--- src/rtl/control_unit.sv ---
// control_unit: multicycle Moore controller for the CPU datapath.
// Every control output is decoded from the state register alone.
// The instruction's opcode and funct only choose the next state.
// Build option CTRL_EXCEPTION_EN adds two trap paths: arithmetic overflow
// and undefined instruction. Without it, overflow is ignored, and an
// undefined instruction returns to FETCH0 with no side effect.
//
// state    | code | meaning
// RESET    |  0   | datapath reset pulse
// FETCH0   |  1   | issue instruction read at PC
// FETCH1   |  2   | memory wait
// FETCH2   |  3   | load IR, PC <= PC+4
// DECODE   |  4   | load A/B, precompute branch target
// R_ADD    |  5   | A+B into ALUOut
// R_SUB    |  6   | A-B into ALUOut
// R_AND    |  7   | A&B into ALUOut
// I_EXEC   |  8   | A+sext imm into ALUOut (addi)
// R_WB     |  9   | write ALUOut to rd
// I_WB     | 10   | write ALUOut to rt
// ADDR     | 11   | A+sext imm effective address
// MEM0     | 12   | load read at ALUOut
// MEM1     | 13   | memory wait, MDR capture
// LW_WB    | 14   | write MDR to rt
// SW       | 15   | store at ALUOut
// BEQ      | 16   | conditional PC load, equal
// BNE      | 17   | conditional PC load, not equal
// J        | 18   | jump
// JAL0     | 19   | link PC into $31
// JAL1     | 20   | jump
// JR       | 21   | PC <= A
// EXC0_OVF | 22   | EPC <= PC-4, read overflow vector
// EXC0_OPC | 23   | EPC <= PC-4, read invalid-opcode vector
// EXC1     | 24   | memory wait
// EXC2     | 25   | PC <= handler address from MDR

module control_unit #(
    parameter logic [7:0] OVF_VEC = 8'd254,
    parameter logic [7:0] OPC_VEC = 8'd253
) (
    input  logic       clk,
    input  logic       rst,
    input  logic [5:0] opcode,
    input  logic [5:0] funct,
    input  logic       Overflow,
    output logic       RstOut,
    output logic       PCWrite,
    output logic       PCWriteCond,
    output logic       EQorNE,
    output logic       MemRead_Write,
    output logic       IRWrite,
    output logic       RegWrite,
    output logic       RegALoad,
    output logic       RegBLoad,
    output logic       ALUOutLoad,
    output logic       EPCWrite,
    output logic       ALUSrcA,
    output logic [1:0] ALUSrcB,
    output logic [2:0] ALUOp,
    output logic [2:0] IorD,
    output logic [1:0] RegDst,
    output logic [3:0] MemtoReg,
    output logic [2:0] PCSrc,
    output logic [5:0] state
);

    localparam logic [5:0] RESET    = 6'd0;
    localparam logic [5:0] FETCH0   = 6'd1;
    localparam logic [5:0] FETCH1   = 6'd2;
    localparam logic [5:0] FETCH2   = 6'd3;
    localparam logic [5:0] DECODE   = 6'd4;
    localparam logic [5:0] R_ADD    = 6'd5;
    localparam logic [5:0] R_SUB    = 6'd6;
    localparam logic [5:0] R_AND    = 6'd7;
    localparam logic [5:0] I_EXEC   = 6'd8;
    localparam logic [5:0] R_WB     = 6'd9;
    localparam logic [5:0] I_WB     = 6'd10;
    localparam logic [5:0] ADDR     = 6'd11;
    localparam logic [5:0] MEM0     = 6'd12;
    localparam logic [5:0] MEM1     = 6'd13;
    localparam logic [5:0] LW_WB    = 6'd14;
    localparam logic [5:0] SW       = 6'd15;
    localparam logic [5:0] BEQ      = 6'd16;
    localparam logic [5:0] BNE      = 6'd17;
    localparam logic [5:0] J        = 6'd18;
    localparam logic [5:0] JAL0     = 6'd19;
    localparam logic [5:0] JAL1     = 6'd20;
    localparam logic [5:0] JR       = 6'd21;
    localparam logic [5:0] EXC0_OVF = 6'd22;
    localparam logic [5:0] EXC0_OPC = 6'd23;
    localparam logic [5:0] EXC1     = 6'd24;
    localparam logic [5:0] EXC2     = 6'd25;

    // The two trap vectors are decoded by the datapath from IorD; if they
    // alias, the two handlers cannot be told apart.
    if (OVF_VEC == OPC_VEC) begin : g_vec_alias
        $error("control_unit: OVF_VEC and OPC_VEC must differ");
    end

    logic [5:0] state_q;
    logic [5:0] state_d;
    logic       bad_next;
    logic       ovf_trap;

`ifdef CTRL_EXCEPTION_EN
    assign ovf_trap = Overflow;
    assign bad_next = 1'b1;
`else
    logic unused_overflow;
    assign unused_overflow = Overflow;
    assign ovf_trap = 1'b0;
    assign bad_next = 1'b0;
`endif

    // Next-state selection; an undefined instruction either traps or refetches.
    always_comb begin
        state_d = FETCH0;
        case (state_q)
            RESET:    state_d = FETCH0;
            FETCH0:   state_d = FETCH1;
            FETCH1:   state_d = FETCH2;
            FETCH2:   state_d = DECODE;
            DECODE: begin
                state_d = bad_next ? EXC0_OPC : FETCH0;
                case (opcode)
                    6'h00: begin
                        case (funct)
                            6'h20:   state_d = R_ADD;
                            6'h22:   state_d = R_SUB;
                            6'h24:   state_d = R_AND;
                            6'h08:   state_d = JR;
                            default: state_d = bad_next ? EXC0_OPC : FETCH0;
                        endcase
                    end
                    6'h08:   state_d = I_EXEC;
                    6'h23:   state_d = ADDR;
                    6'h2b:   state_d = ADDR;
                    6'h04:   state_d = BEQ;
                    6'h05:   state_d = BNE;
                    6'h02:   state_d = J;
                    6'h03:   state_d = JAL0;
                    default: state_d = bad_next ? EXC0_OPC : FETCH0;
                endcase
            end
            R_ADD:    state_d = ovf_trap ? EXC0_OVF : R_WB;
            R_SUB:    state_d = ovf_trap ? EXC0_OVF : R_WB;
            R_AND:    state_d = R_WB;
            I_EXEC:   state_d = ovf_trap ? EXC0_OVF : I_WB;
            ADDR:     state_d = (opcode == 6'h2b) ? SW : MEM0;
            MEM0:     state_d = MEM1;
            MEM1:     state_d = LW_WB;
            JAL0:     state_d = JAL1;
            EXC0_OVF: state_d = EXC1;
            EXC0_OPC: state_d = EXC1;
            EXC1:     state_d = EXC2;
            default:  state_d = FETCH0;
        endcase
    end

    // State register; reset wins over every transition.
    always_ff @(posedge clk) begin
        if (rst) state_q <= RESET;
        else     state_q <= state_d;
    end

    assign state = state_q;

    // Moore output decode; anything not driven in a state stays 0.
    always_comb begin
        RstOut        = 1'b0;
        PCWrite       = 1'b0;
        PCWriteCond   = 1'b0;
        EQorNE        = 1'b0;
        MemRead_Write = 1'b0;
        IRWrite       = 1'b0;
        RegWrite      = 1'b0;
        RegALoad      = 1'b0;
        RegBLoad      = 1'b0;
        ALUOutLoad    = 1'b0;
        EPCWrite      = 1'b0;
        ALUSrcA       = 1'b0;
        ALUSrcB       = 2'b00;
        ALUOp         = 3'b000;
        IorD          = 3'b000;
        RegDst        = 2'b00;
        MemtoReg      = 4'b0000;
        PCSrc         = 3'b000;
        case (state_q)
            RESET:  RstOut = 1'b1;
            FETCH2: begin
                IRWrite = 1'b1; ALUSrcB = 2'b01; ALUOp = 3'b001; PCWrite = 1'b1;
            end
            DECODE: begin
                RegALoad = 1'b1; RegBLoad = 1'b1; ALUOutLoad = 1'b1;
                ALUSrcB = 2'b11; ALUOp = 3'b001;
            end
            R_ADD:  begin ALUSrcA = 1'b1; ALUOutLoad = 1'b1; ALUOp = 3'b001; end
            R_SUB:  begin ALUSrcA = 1'b1; ALUOutLoad = 1'b1; ALUOp = 3'b010; end
            R_AND:  begin ALUSrcA = 1'b1; ALUOutLoad = 1'b1; ALUOp = 3'b011; end
            // addi and the load/store address both add the immediate to A
            I_EXEC, ADDR: begin
                ALUSrcA = 1'b1; ALUSrcB = 2'b10; ALUOp = 3'b001; ALUOutLoad = 1'b1;
            end
            R_WB:   begin RegWrite = 1'b1; RegDst = 2'b01; end
            I_WB:   RegWrite = 1'b1;
            MEM0:   IorD = 3'b001;
            LW_WB:  begin RegWrite = 1'b1; MemtoReg = 4'b0001; end
            SW:     begin IorD = 3'b001; MemRead_Write = 1'b1; end
            BEQ, BNE: begin
                ALUSrcA = 1'b1; ALUOp = 3'b010; PCWriteCond = 1'b1; PCSrc = 3'b001;
                EQorNE = (state_q == BEQ);
            end
            J, JAL1: begin PCSrc = 3'b010; PCWrite = 1'b1; end
            JAL0:   begin RegDst = 2'b10; MemtoReg = 4'b0110; RegWrite = 1'b1; end
            JR:     begin PCSrc = 3'b100; PCWrite = 1'b1; end
`ifdef CTRL_EXCEPTION_EN
            EXC0_OVF, EXC0_OPC: begin
                EPCWrite = 1'b1; ALUSrcB = 2'b01; ALUOp = 3'b010;
                IorD = (state_q == EXC0_OVF) ? 3'b101 : 3'b100;
            end
            EXC2:   begin PCSrc = 3'b011; PCWrite = 1'b1; end
`endif
            default: ;
        endcase
    end

endmodule

--- config.mk ---
export PLATFORM = ihp-sg13g2
export DESIGN_NAME = control_unit
export DESIGN_NICKNAME = d
export VERILOG_FILES = /design/src/rtl/control_unit.sv
export SDC_FILE = /design/constraint.sdc
export NUM_CORES = 1
export LEC_CHECK = 0
export BUFFER_PORTS_ARGS = -buffer_cell sg13g2_buf_2
export CAP_MARGIN = 20
export CORE_MARGIN = 25
export CORE_UTILIZATION = 41
export DETAILED_ROUTE_END_ITERATION = 10
export HOLD_SLACK_MARGIN = 0.1
export PLACE_DENSITY = 0.72
export SYNTH_ARGS = -nofsm -noshare
export SYNTH_HDL_FRONTEND = slang
export SYNTH_SLANG_ARGS = --single-unit
--- constraint.sdc ---
create_clock -name clk -period 2 [get_ports clk]
set_input_delay 0.4 -clock clk [delete_from_list [all_inputs] [get_ports clk]]
set_output_delay 0.4 -clock clk [all_outputs]
set_load 0.05 [all_outputs]
# == Word level (Yosys, flattened, before mapping) ==
# Cells that the tools add are included.
# word_totals
reg_bits,6
input_bits,15
out_inout_bits,35
wordCells,71
# classes
eq_ne,35
n_mux,20
n_reduce_logical,15
# op_table
op,count
6-bit one-hot mux with 12 select lines,1
"6-bit by 4-bit == test with 1-bit output, second input constant",10
"6-bit by 5-bit == test with 1-bit output, second input constant",9
6-bit one-hot mux with 7 select lines,1
"6-bit by 3-bit == test with 1-bit output, second input constant",6
"6-bit == test, second input constant",5
"6-bit by 2-bit == test with 1-bit output, second input constant",4
5-bit one-hot mux with 4 select lines,1
6-bit zero test,2
2-bit one-hot mux with 3 select lines,2
2-bit OR reduction,6
1-bit two-way mux,11
3-bit one-hot mux with 3 select lines,1
4-bit OR reduction,2
7-bit OR reduction,1
"6-bit by 1-bit == test with 1-bit output, second input constant",1
3-bit one-hot mux with 2 select lines,1
3-bit OR reduction,2
6-bit OR reduction,1
5-bit OR reduction,1
2-bit one-hot mux with 2 select lines,1
2-bit two-way mux,1

# == Logic depth before layout (Yosys ltp) ==
# Gate-level depths: netlist of the first run.
# logic_depth
word_depth,4
ltp_mapped,7
ltp_nobuf,5

# == Worst setup path before layout of the first run ==
# No wires, ideal clock.
# synth_timing
path_type,register to output
startpoint,"register state_q[1], in the netlist state[1]"
endpoint,output RegWrite
arrival_ps,1470
required_time_ps,1600
setup_slack_ps,130
path_stages_with_launch,7
path_buffers,1
path_cell_list,dfrbpq_1 buf_8 inv_1 nor2_1 nand2_1 nor2_1 or2_1
# synth_between
elab_chain_cells,3
elab_cells_between_ends,6
classes_between,eq/ne: 4; mux: 1; reduce/logical: 1
# synth_rtl
element,line_no,text
"start, declared",99,logic [5:0] state_q;
"start signal, assigned",162,else state_q <= state_d;
6-bit by 5-bit == test with 1-bit output / 6-bit by 4-bit == test with 1-bit output (equally long branches),187,case (state_q)
4-bit OR reduction (no line) (*),-,
1-bit two-way mux (*),187,
"end, declared",51,"output logic RegWrite,"
# Every way passes the cells marked *; elsewhere a longest branch is shown, timed or not.

# == Worst setup path in the final report of the first run ==
# layout_timing
startpoint,"register state_q[2], in the netlist state[2]"
endpoint,output PCWrite
# layout_between
elab_chain_cells,3
elab_cells_between_ends,6
classes_between,eq/ne: 4; mux: 1; reduce/logical: 1
# layout_rtl
element,line_no,text
6-bit by 5-bit == test with 1-bit output / 6-bit by 2-bit == test with 1-bit output (equally long branches),187,
4-bit OR reduction (no line) (*),-,
1-bit two-way mux (*),187,
"end, declared",46,"output logic PCWrite,"
# Marked as above.

==> run_results.csv, run 1 <==
group,metric,value,unit
status,status,"finished, final reports clean",
setup_path,path_class,"flip-flop to output port",
routing,metal3_wirelength,1980,µm
cts,postCtsSetupBuffers,0,
cts,tritoncts_clock_tree,"done",
sta,grt_setup_unrepaired,"no",
layout,layout-area-overhead-vs-synth,22.3,%
floorplan,die_y,114,µm
routing,wirelength_metal2,2910,µm
routing,detail_route.wirelength,5060,µm
routing,drt_pass_1_iters,4,
yosys,synthDominantAreaCellType,"sg13g2_dfrbpq_1",
setup_path,worst-r2r-setup-slack,0.73,ns
grt,antenna_found_initial,0,
cts,tritoncts_num_sinks,5,
setup_path,worst_path_largest_cell_delay,0.24,ns
placement,dpl_worst_slack,0.538,ns
grt,globalRouteOverflowTotal,0,
yosys,ys_seq_elements,5,
floorplan,tapcell.inserted,0,
cts,cts_hold_buf,0,
layout,layout-drive-gt1-share,0.225,
setup_path,rr_worst_depth,6,
routing,drt_drc_violations_left,0,
layout,multiInputGateArea,1150,µm²
yosys,synth-main-ff-cell,"sg13g2_dfrbpq_1",
setup_path,critical_path.startpoint,"state[2]$_SDFF_PP0_",
setup_path,critPathCapture,"PCWrite",
setup_path,timing.critical_path.cells,"buf_1, buf_1, nand2b_1, o21ai_1, a21oi_1, nor2_1, buf_2",
layout,n_antenna_cell,0,
sta,tightestPinTransition,0.262,ns
layout,finish.net_count,229,
setup_path,cp_data_required_time,1.60,ns
layout,largest_register_ffs,5,
cts,worstSkewPairLatency,0.14,ns
sta,layout_min_cycle_time,1.65,ns
sta,hold_ws,0.401,ns
routing,initialDrtViolationCount,121,
min_path,timing.hold.worst.class,"input port to flip-flop",
placement,dpl_cell_area,2040,µm²
sta,drv_fanout,0,
power,vdd_drop_max,1860,µV
layout,post-route-util,0.540,
setup_path,crit_path_max_fanout,8,
grt,grt_first_pass_wirelength,7930,µm
sta,worst_clock_skew,0.00294,ns
yosys,netlist_area_before_placement,1690,µm²
power,leakage,115,nW
routing,drt-wirelength-per-cell,23.7,µm
grt,grt_max_degree,9,
grt,number_of_global_route_vias_before_repair,1206,
routing,num_vias,1230,
sta,setup-tns-final,0,ns
sta,finalMaxSlewViolations,0,
cts,cts.clk_slew.worst_paths,0.04,ns
cts,clock_tree.htree_level_count,1,
setup_path,cpMaxStageDelayCell,"sg13g2_dfrbpq_1",
floorplan,placement_rows,16,
sta,final_min_period_over_clock_period,0.827,
sta,timing.final.ws_setup,0.346,ns
placement,io_buffer_count,42,
sta,timing_hold_violations_final,0,
routing,vias_per_cell,5.77,
yosys,ys_warn_count,1,
yosys,synth.most_common_cell,"sg13g2_nor2_1",
setup_path,startpoint_kind_of_the_worst_setup_timing_path,"flip-flop",
floorplan,floorplan.io_pins,50,
sta,finalSetupViolations,0,
layout,finalInstanceArea,2070,µm²
cts,cts_buffer_depth,2,
floorplan,die-width,114,µm
grt,grtUsageTotal,0.0544,
sta,timing.slew.headroom,0.896,
placement,post-place-cells,209,
layout,register_area,245,µm²
layout,finalNonFillerCells,213,
yosys,ys_seq_area_frac,0.145,
yosys,synth_top_cells_by_count,"sg13g2_nor2_1, sg13g2_a21oi_1, sg13g2_nor3_1, sg13g2_o21ai_1, sg13g2_buf_1",
setup_path,r2r_end,"state[0]$_SDFF_PP0_",
setup_path,timing.critical_path.arrival,1.25,ns
floorplan,initial_utilization,0.441,
cts,postCtsResizedCells,0,
yosys,post_synthesis_cells,163,
placement,place.gp.congestion,0.539,
power,finalPower,0.328,mW
yosys,synthDistinctLibCells,30,
setup_path,timing.rr.start,"state[1]$_SDFF_PP0_",
power,powerDensity,159,nW/µm²
cts,cts-buffers-inserted,3,
yosys,synth_largest_type_area_fraction,0.145,
floorplan,die-area,13000,µm²
setup_path,cp_common_cell,"sg13g2_buf_1",
routing,wl_metal4,160,µm
setup_path,cp-end-kind,"output port",
yosys,synth_top_cells_by_area,"sg13g2_dfrbpq_1, sg13g2_nor2_1, sg13g2_a21oi_1",
routing,antenna_left,0,
floorplan,core,3830,µm²
layout,final.fill_count,255,
placement,sum_of_net_half_perimeters_after_detailed_placement,4380,µm
flow_run,maxCapViolations,0,
sta,max_freq,605,MHz
yosys,avgSynthCellArea,10.4,µm²
cts,cts.root.buffer_cell,"sg13g2_buf_2",
==> worst min path at each step <==
stage / from / to / slack [ns] / cells past startpoint
after CTS: rst / state[0]$_SDFF_PP0_ / 0.39 / 2
after floorplan: rst / state[0]$_SDFF_PP0_ / 0.45 / 1
after detailed placement: state[0]$_SDFF_PP0_ / state[3]$_SDFF_PP0_ / 0.51 / 3
after global routing: rst / state[0]$_SDFF_PP0_ / 0.39 / 2
after global placement: state[0]$_SDFF_PP0_ / state[3]$_SDFF_PP0_ / 0.51 / 3
final: rst / state[0]$_SDFF_PP0_ / 0.40 / 2
==> area by class of cell <==
| class | instances | area share |
|---|---|---|
| Multi-Input combinational cell | 124 | 0.558 |
| Timing Repair Buffer | 58 | 0.240 |
| Sequential cell | 5 | 0.118 |
| Tie cell | 11 | 0.0386 |
| Inverter | 11 | 0.0289 |
| Clock buffer | 3 | 0.0132 |
| Clock inverter | 1 | 0.00263 |
==> report_power, final <==
| part | internal [mW] | switching [mW] |
|---|---|---|
| combinational | 0.0389 | 0.0900 |
| sequential | 0.140 | 0.00340 |
| clock | 0.0309 | 0.0249 |
==> cells in the final DEF (no fill, tap or decap), drive strengths merged, types with 6 or more instances in the layout <==
| master | synthesis | routed |
|---|---|---|
| tielo | 1 | 6 |
| nand2b | 10 | 10 |
| a22oi | 7 | 7 |
| nand2 | 8 | 8 |
| inv | 11 | 12 |
| nor3 | 14 | 14 |
| a21oi | 19 | 19 |
| nor2 | 24 | 24 |
| o21ai | 14 | 14 |
| buf | 21 | 61 |
==> worst max-delay path, delay by kind of cell, from the launching register on <==
kind,cells,cell delay [ns]
simple gates,2,0.22
buf+inv,3,0.50
compound gates,2,0.15
flops,1,0.24
==> cells by family (layout without fill, tap and decap cells) <==
kind of cell | after synthesis | in the layout | share of synthesized area
AO/OA/AOI/OAI | 43 | 43 | 0.249
XOR/XNOR | 3 | 3 | 0.0258
buffers and inverters | 32 | 73 | 0.164
flip-flops | 5 | 5 | 0.145
other | 2 | 11 | 0.00859
AND/OR/NAND/NOR | 78 | 78 | 0.408
==> per-layer routing <==
metal | share of wire | track usage
Metal2 | 0.58 | 0.152
Metal3 | 0.39 | 0.0730
Metal4 | 0.032 | 0.00187
Metal5 | 0 | 0
Note: power is estimated with default switching activity, not from simulation.
==> run 2, diff against run 1 <==
- ABC_AREA: not set -> 1
- CORE_AREA: not set -> 25 25 88 91
- CORE_MARGIN: 25 -> not set
- CORE_UTILIZATION: 41 -> not set
- DIE_AREA: not set -> 0 0 113 116
- PLACE_DENSITY: 0.72 -> 0.69
- clock period: 2 -> 1.6 ns (I/O delays scaled with it)
==> run 2 against run 1 <==
Worst hold slack lost 0.028 ns. Core utilization shrank 7.7 points. First-iteration DRC count shrank 57%. Power grew 25%. Clock skew shrank 0.0029 ns. Critical path depth is the same. Worst setup slack lost 0.15 ns. Clock power grew 23%. Wire length shrank 20%. Die area grew 0.47%. Sequential power grew 31%. Critical path type unchanged. Largest power group unchanged. Highest routed layer unchanged.
==> run_results.csv, run 2 <==
group,metric,value,unit
grt,grt_max_degree,9,
placement,place.gp.congestion,0.543,
setup_path,cpMaxStageDelayCell,"sg13g2_dfrbpq_1",
yosys,ys_seq_area_frac,0.170,
setup_path,worst_path_largest_cell_delay,0.27,ns
routing,wl_metal4,15,µm
setup_path,rr_worst_depth,9,
yosys,avgSynthCellArea,9.38,µm²
grt,number_of_global_route_vias_before_repair,1008,
layout,finish.net_count,215,
placement,sum_of_net_half_perimeters_after_detailed_placement,3610,µm
placement,io_buffer_count,42,
setup_path,cp_data_required_time,1.28,ns
yosys,synth_largest_type_area_fraction,0.170,
cts,cts_hold_buf,0,
routing,vias_per_cell,4.93,
sta,final_min_period_over_clock_period,0.877,
power,powerDensity,221,nW/µm²
grt,grtUsageTotal,0.0434,
setup_path,timing.critical_path.cells,"nand2_1, nor2_1, nand2_1, nand2_1, inv_1, nand2_1, buf_2",
min_path,timing.hold.worst_endpoint,"state[0]$_SDFF_PP0_",
grt,antenna_found_initial,0,
sta,worst_clock_skew,0.0000730,ns
placement,post-place-cells,195,
setup_path,startpoint_kind_of_the_worst_setup_timing_path,"flip-flop",
sta,finalMaxSlewViolations,0,
yosys,post_synthesis_cells,154,
yosys,synth-main-ff-cell,"sg13g2_dfrbpq_1",
yosys,ys_seq_elements,5,
routing,drt_drc_violations_left,0,
routing,initialDrtViolationCount,52,
layout,layout-area-overhead-vs-synth,28.5,%
floorplan,die_y,116,µm
cts,clock_tree.htree_level_count,1,
yosys,synthDistinctLibCells,25,
routing,drt_pass_1_iters,4,
yosys,synthDominantAreaCellType,"sg13g2_dfrbpq_1",
routing,wirelength_metal2,2090,µm
power,vdd_drop_max,1700,µV
cts,cts-buffers-inserted,3,
cts,postCtsSetupBuffers,0,
setup_path,path_class,"flip-flop to output port",
floorplan,die-area,13100,µm²
grt,grt_first_pass_wirelength,6480,µm
cts,cts.root.buffer_cell,"sg13g2_buf_2",
layout,layout.cells.most_common_list,"sg13g2_buf_2, sg13g2_nor2_1, sg13g2_nand2_1",
routing,antenna_left,0,
floorplan,tapcell.inserted,0,
floorplan,floorplan.io_pins,50,
min_path,timing.hold.worst_path_depth,3,
cts,worstSkewPairLatency,0.14,ns
layout,final.fill_count,292,
setup_path,timing.rr.start,"state[3]$_SDFF_PP0_",
setup_path,timing.critical_path.arrival,1.08,ns
layout,multiInputGateArea,982,µm²
floorplan,initial_utilization,0.360,
setup_path,r2r_end,"state[1]$_SDFF_PP0_",
routing,detail_route.wirelength,4050,µm
floorplan,die-width,113,µm
sta,tightestPinTransition,0.203,ns
power,leakage,136,nW
setup_path,cp_common_cell,"sg13g2_nand2_1",
layout,largest_register_ffs,5,
cts,cts_buffer_depth,2,
grt,globalRouteOverflowTotal,0,
layout,finalNonFillerCells,199,
floorplan,placement_rows,17,
cts,cts.clk_slew.worst_paths,0.04,ns
cts,tritoncts_num_sinks,5,
yosys,synth_top_cells_by_area,"sg13g2_dfrbpq_1, sg13g2_nor2_1, sg13g2_nand2_1",
routing,metal3_wirelength,1940,µm
min_path,timing.hold.worst.class,"input port to flip-flop",
cts,tritoncts_clock_tree,"done",
sta,drv_fanout,0,
layout,register_area,247,µm²
layout,most_common_cell_after_layout_fill_and_taps_aside,"sg13g2_buf_2",
yosys,netlist_area_before_placement,1440,µm²
setup_path,path_delay_family,"simple AND/OR/NAND/NOR gates",
yosys,synth.most_common_cell,"sg13g2_nor2_1",
setup_path,cp-end-kind,"output port",
yosys,synth_top_cells_by_count,"sg13g2_nor2_1, sg13g2_nand2_1, sg13g2_inv_1, sg13g2_nand3_1, sg13g2_buf_1",
cts,postCtsResizedCells,0,
sta,timing.slew.headroom,0.919,
layout,n_antenna_cell,0,
flow_run,maxCapViolations,0,
routing,num_vias,982,
yosys,ys_warn_count,1,
sta,finalSetupViolations,0,
setup_path,worst-r2r-setup-slack,0.39,ns
sta,setup-tns-final,0,ns
status,status,"finished, final reports clean",
setup_path,total_buffers_and_inverters_traversed_by_the_critical_path,2,
sta,layout_min_cycle_time,1.40,ns
setup_path,crit_path_max_fanout,8,
sta,timing_hold_violations_final,0,
min_path,worstHoldStart,"rst",
floorplan,core,4010,µm²
sta,grt_setup_unrepaired,"no",
routing,drt-wirelength-per-cell,20.3,µm
layout,layout-drive-gt1-share,0.302,
sta,max_freq,713,MHz
-- run 2: changes by cell type after synthesis, moves of 8 or more --
cell / previous run / this run
sg13g2_o21ai_1: 14 / 6
sg13g2_a21oi_1: 18 / 8
sg13g2_nand3_1: 4 / 19
sg13g2_nand2_1: 8 / 25
sg13g2_nor3_1: 14 / 3
sg13g2_inv_1: 11 / 22
-- run 2: layout make-up --
| class | count | share of cell area |
|---|---|---|
| multi-input combinational | 113 | 0.529 |
| timing repair buffer | 43 | 0.209 |
| clock buffer | 3 | 0.0147 |
| sequential | 5 | 0.133 |
| clock inverter | 1 | 0.00293 |
| inverter | 23 | 0.0684 |
| tie | 11 | 0.0430 |
-- run 2: worst max path at each step --
| stage | cells after the start | startpoint | slack [ns] | to |
|---|---|---|---|---|
| 5_1_grt | 7 | state[1]$_SDFF_PP0_ | 0.08 | ALUOutLoad |
| 3_5_place_dp | 7 | state[1]$_SDFF_PP0_ | 0.35 | ALUOutLoad |
| 2_1_floorplan | 3 | state[4]$_SDFF_PP0_ | 0.01 | PCWrite |
| 3_3_place_gp | 6 | state[1]$_SDFF_PP0_ | 0.35 | PCWrite |
| 4_1_cts | 7 | state[1]$_SDFF_PP0_ | 0.19 | ALUOp[0] |
| 6_report | 7 | state[1]$_SDFF_PP0_ | 0.20 | ALUSrcB[1] |
-- run 2: report_power, final --
part	switching (mW)	internal [mW]	total (mW)
Combinational	0.111	0.0429	0.153
Sequential	0.00907	0.179	0.188
Clock	0.0299	0.0386	0.0686
-- run 2: kinds of logic (layout without fill, tap and decap cells) --
group / Yosys count / in the layout / share of synthesized area
AOI/OAI and AO/OA: 15 / 15 / 0.0967
buffers and inverters: 34 / 70 / 0.155
other: 2 / 11 / 0.0101
DFF: 5 / 5 / 0.170
and+or+nand+nor: 98 / 98 / 0.569
-- run 2: metal layers --
layer,part of all wire,global-route usage,vias up
Metal1,-,-,554
Metal2,0.52,0.106,426
Metal3,0.48,0.0705,2
Metal4,0.0037,0,0
Metal5,0,0,-
-- run 2: metrics by stage --
step / setup slack [ns] / utilization / cell area [µm²] / total power [mW] / hold WS (ns)
floorplan: 0.0102 / - / 1530 / 0.303 / 0.443
global route: 0.0780 / 0.463 / 1860 / 0.436 / 0.390
detailed placement: 0.347 / 0.455 / 1820 / 0.342 / 0.422
finish: 0.197 / 0.463 / 1860 / 0.410 / 0.373
CTS: 0.188 / 0.463 / 1860 / 0.410 / 0.374
global placement: 0.350 / 0.455 / 1820 / 0.341 / 0.422
-- run 2: worst min-delay path: cells and delay by family --
family | cells | cell delay [ns]
simple gates | 1 | 0.07
buf+inv | 2 | 0.08
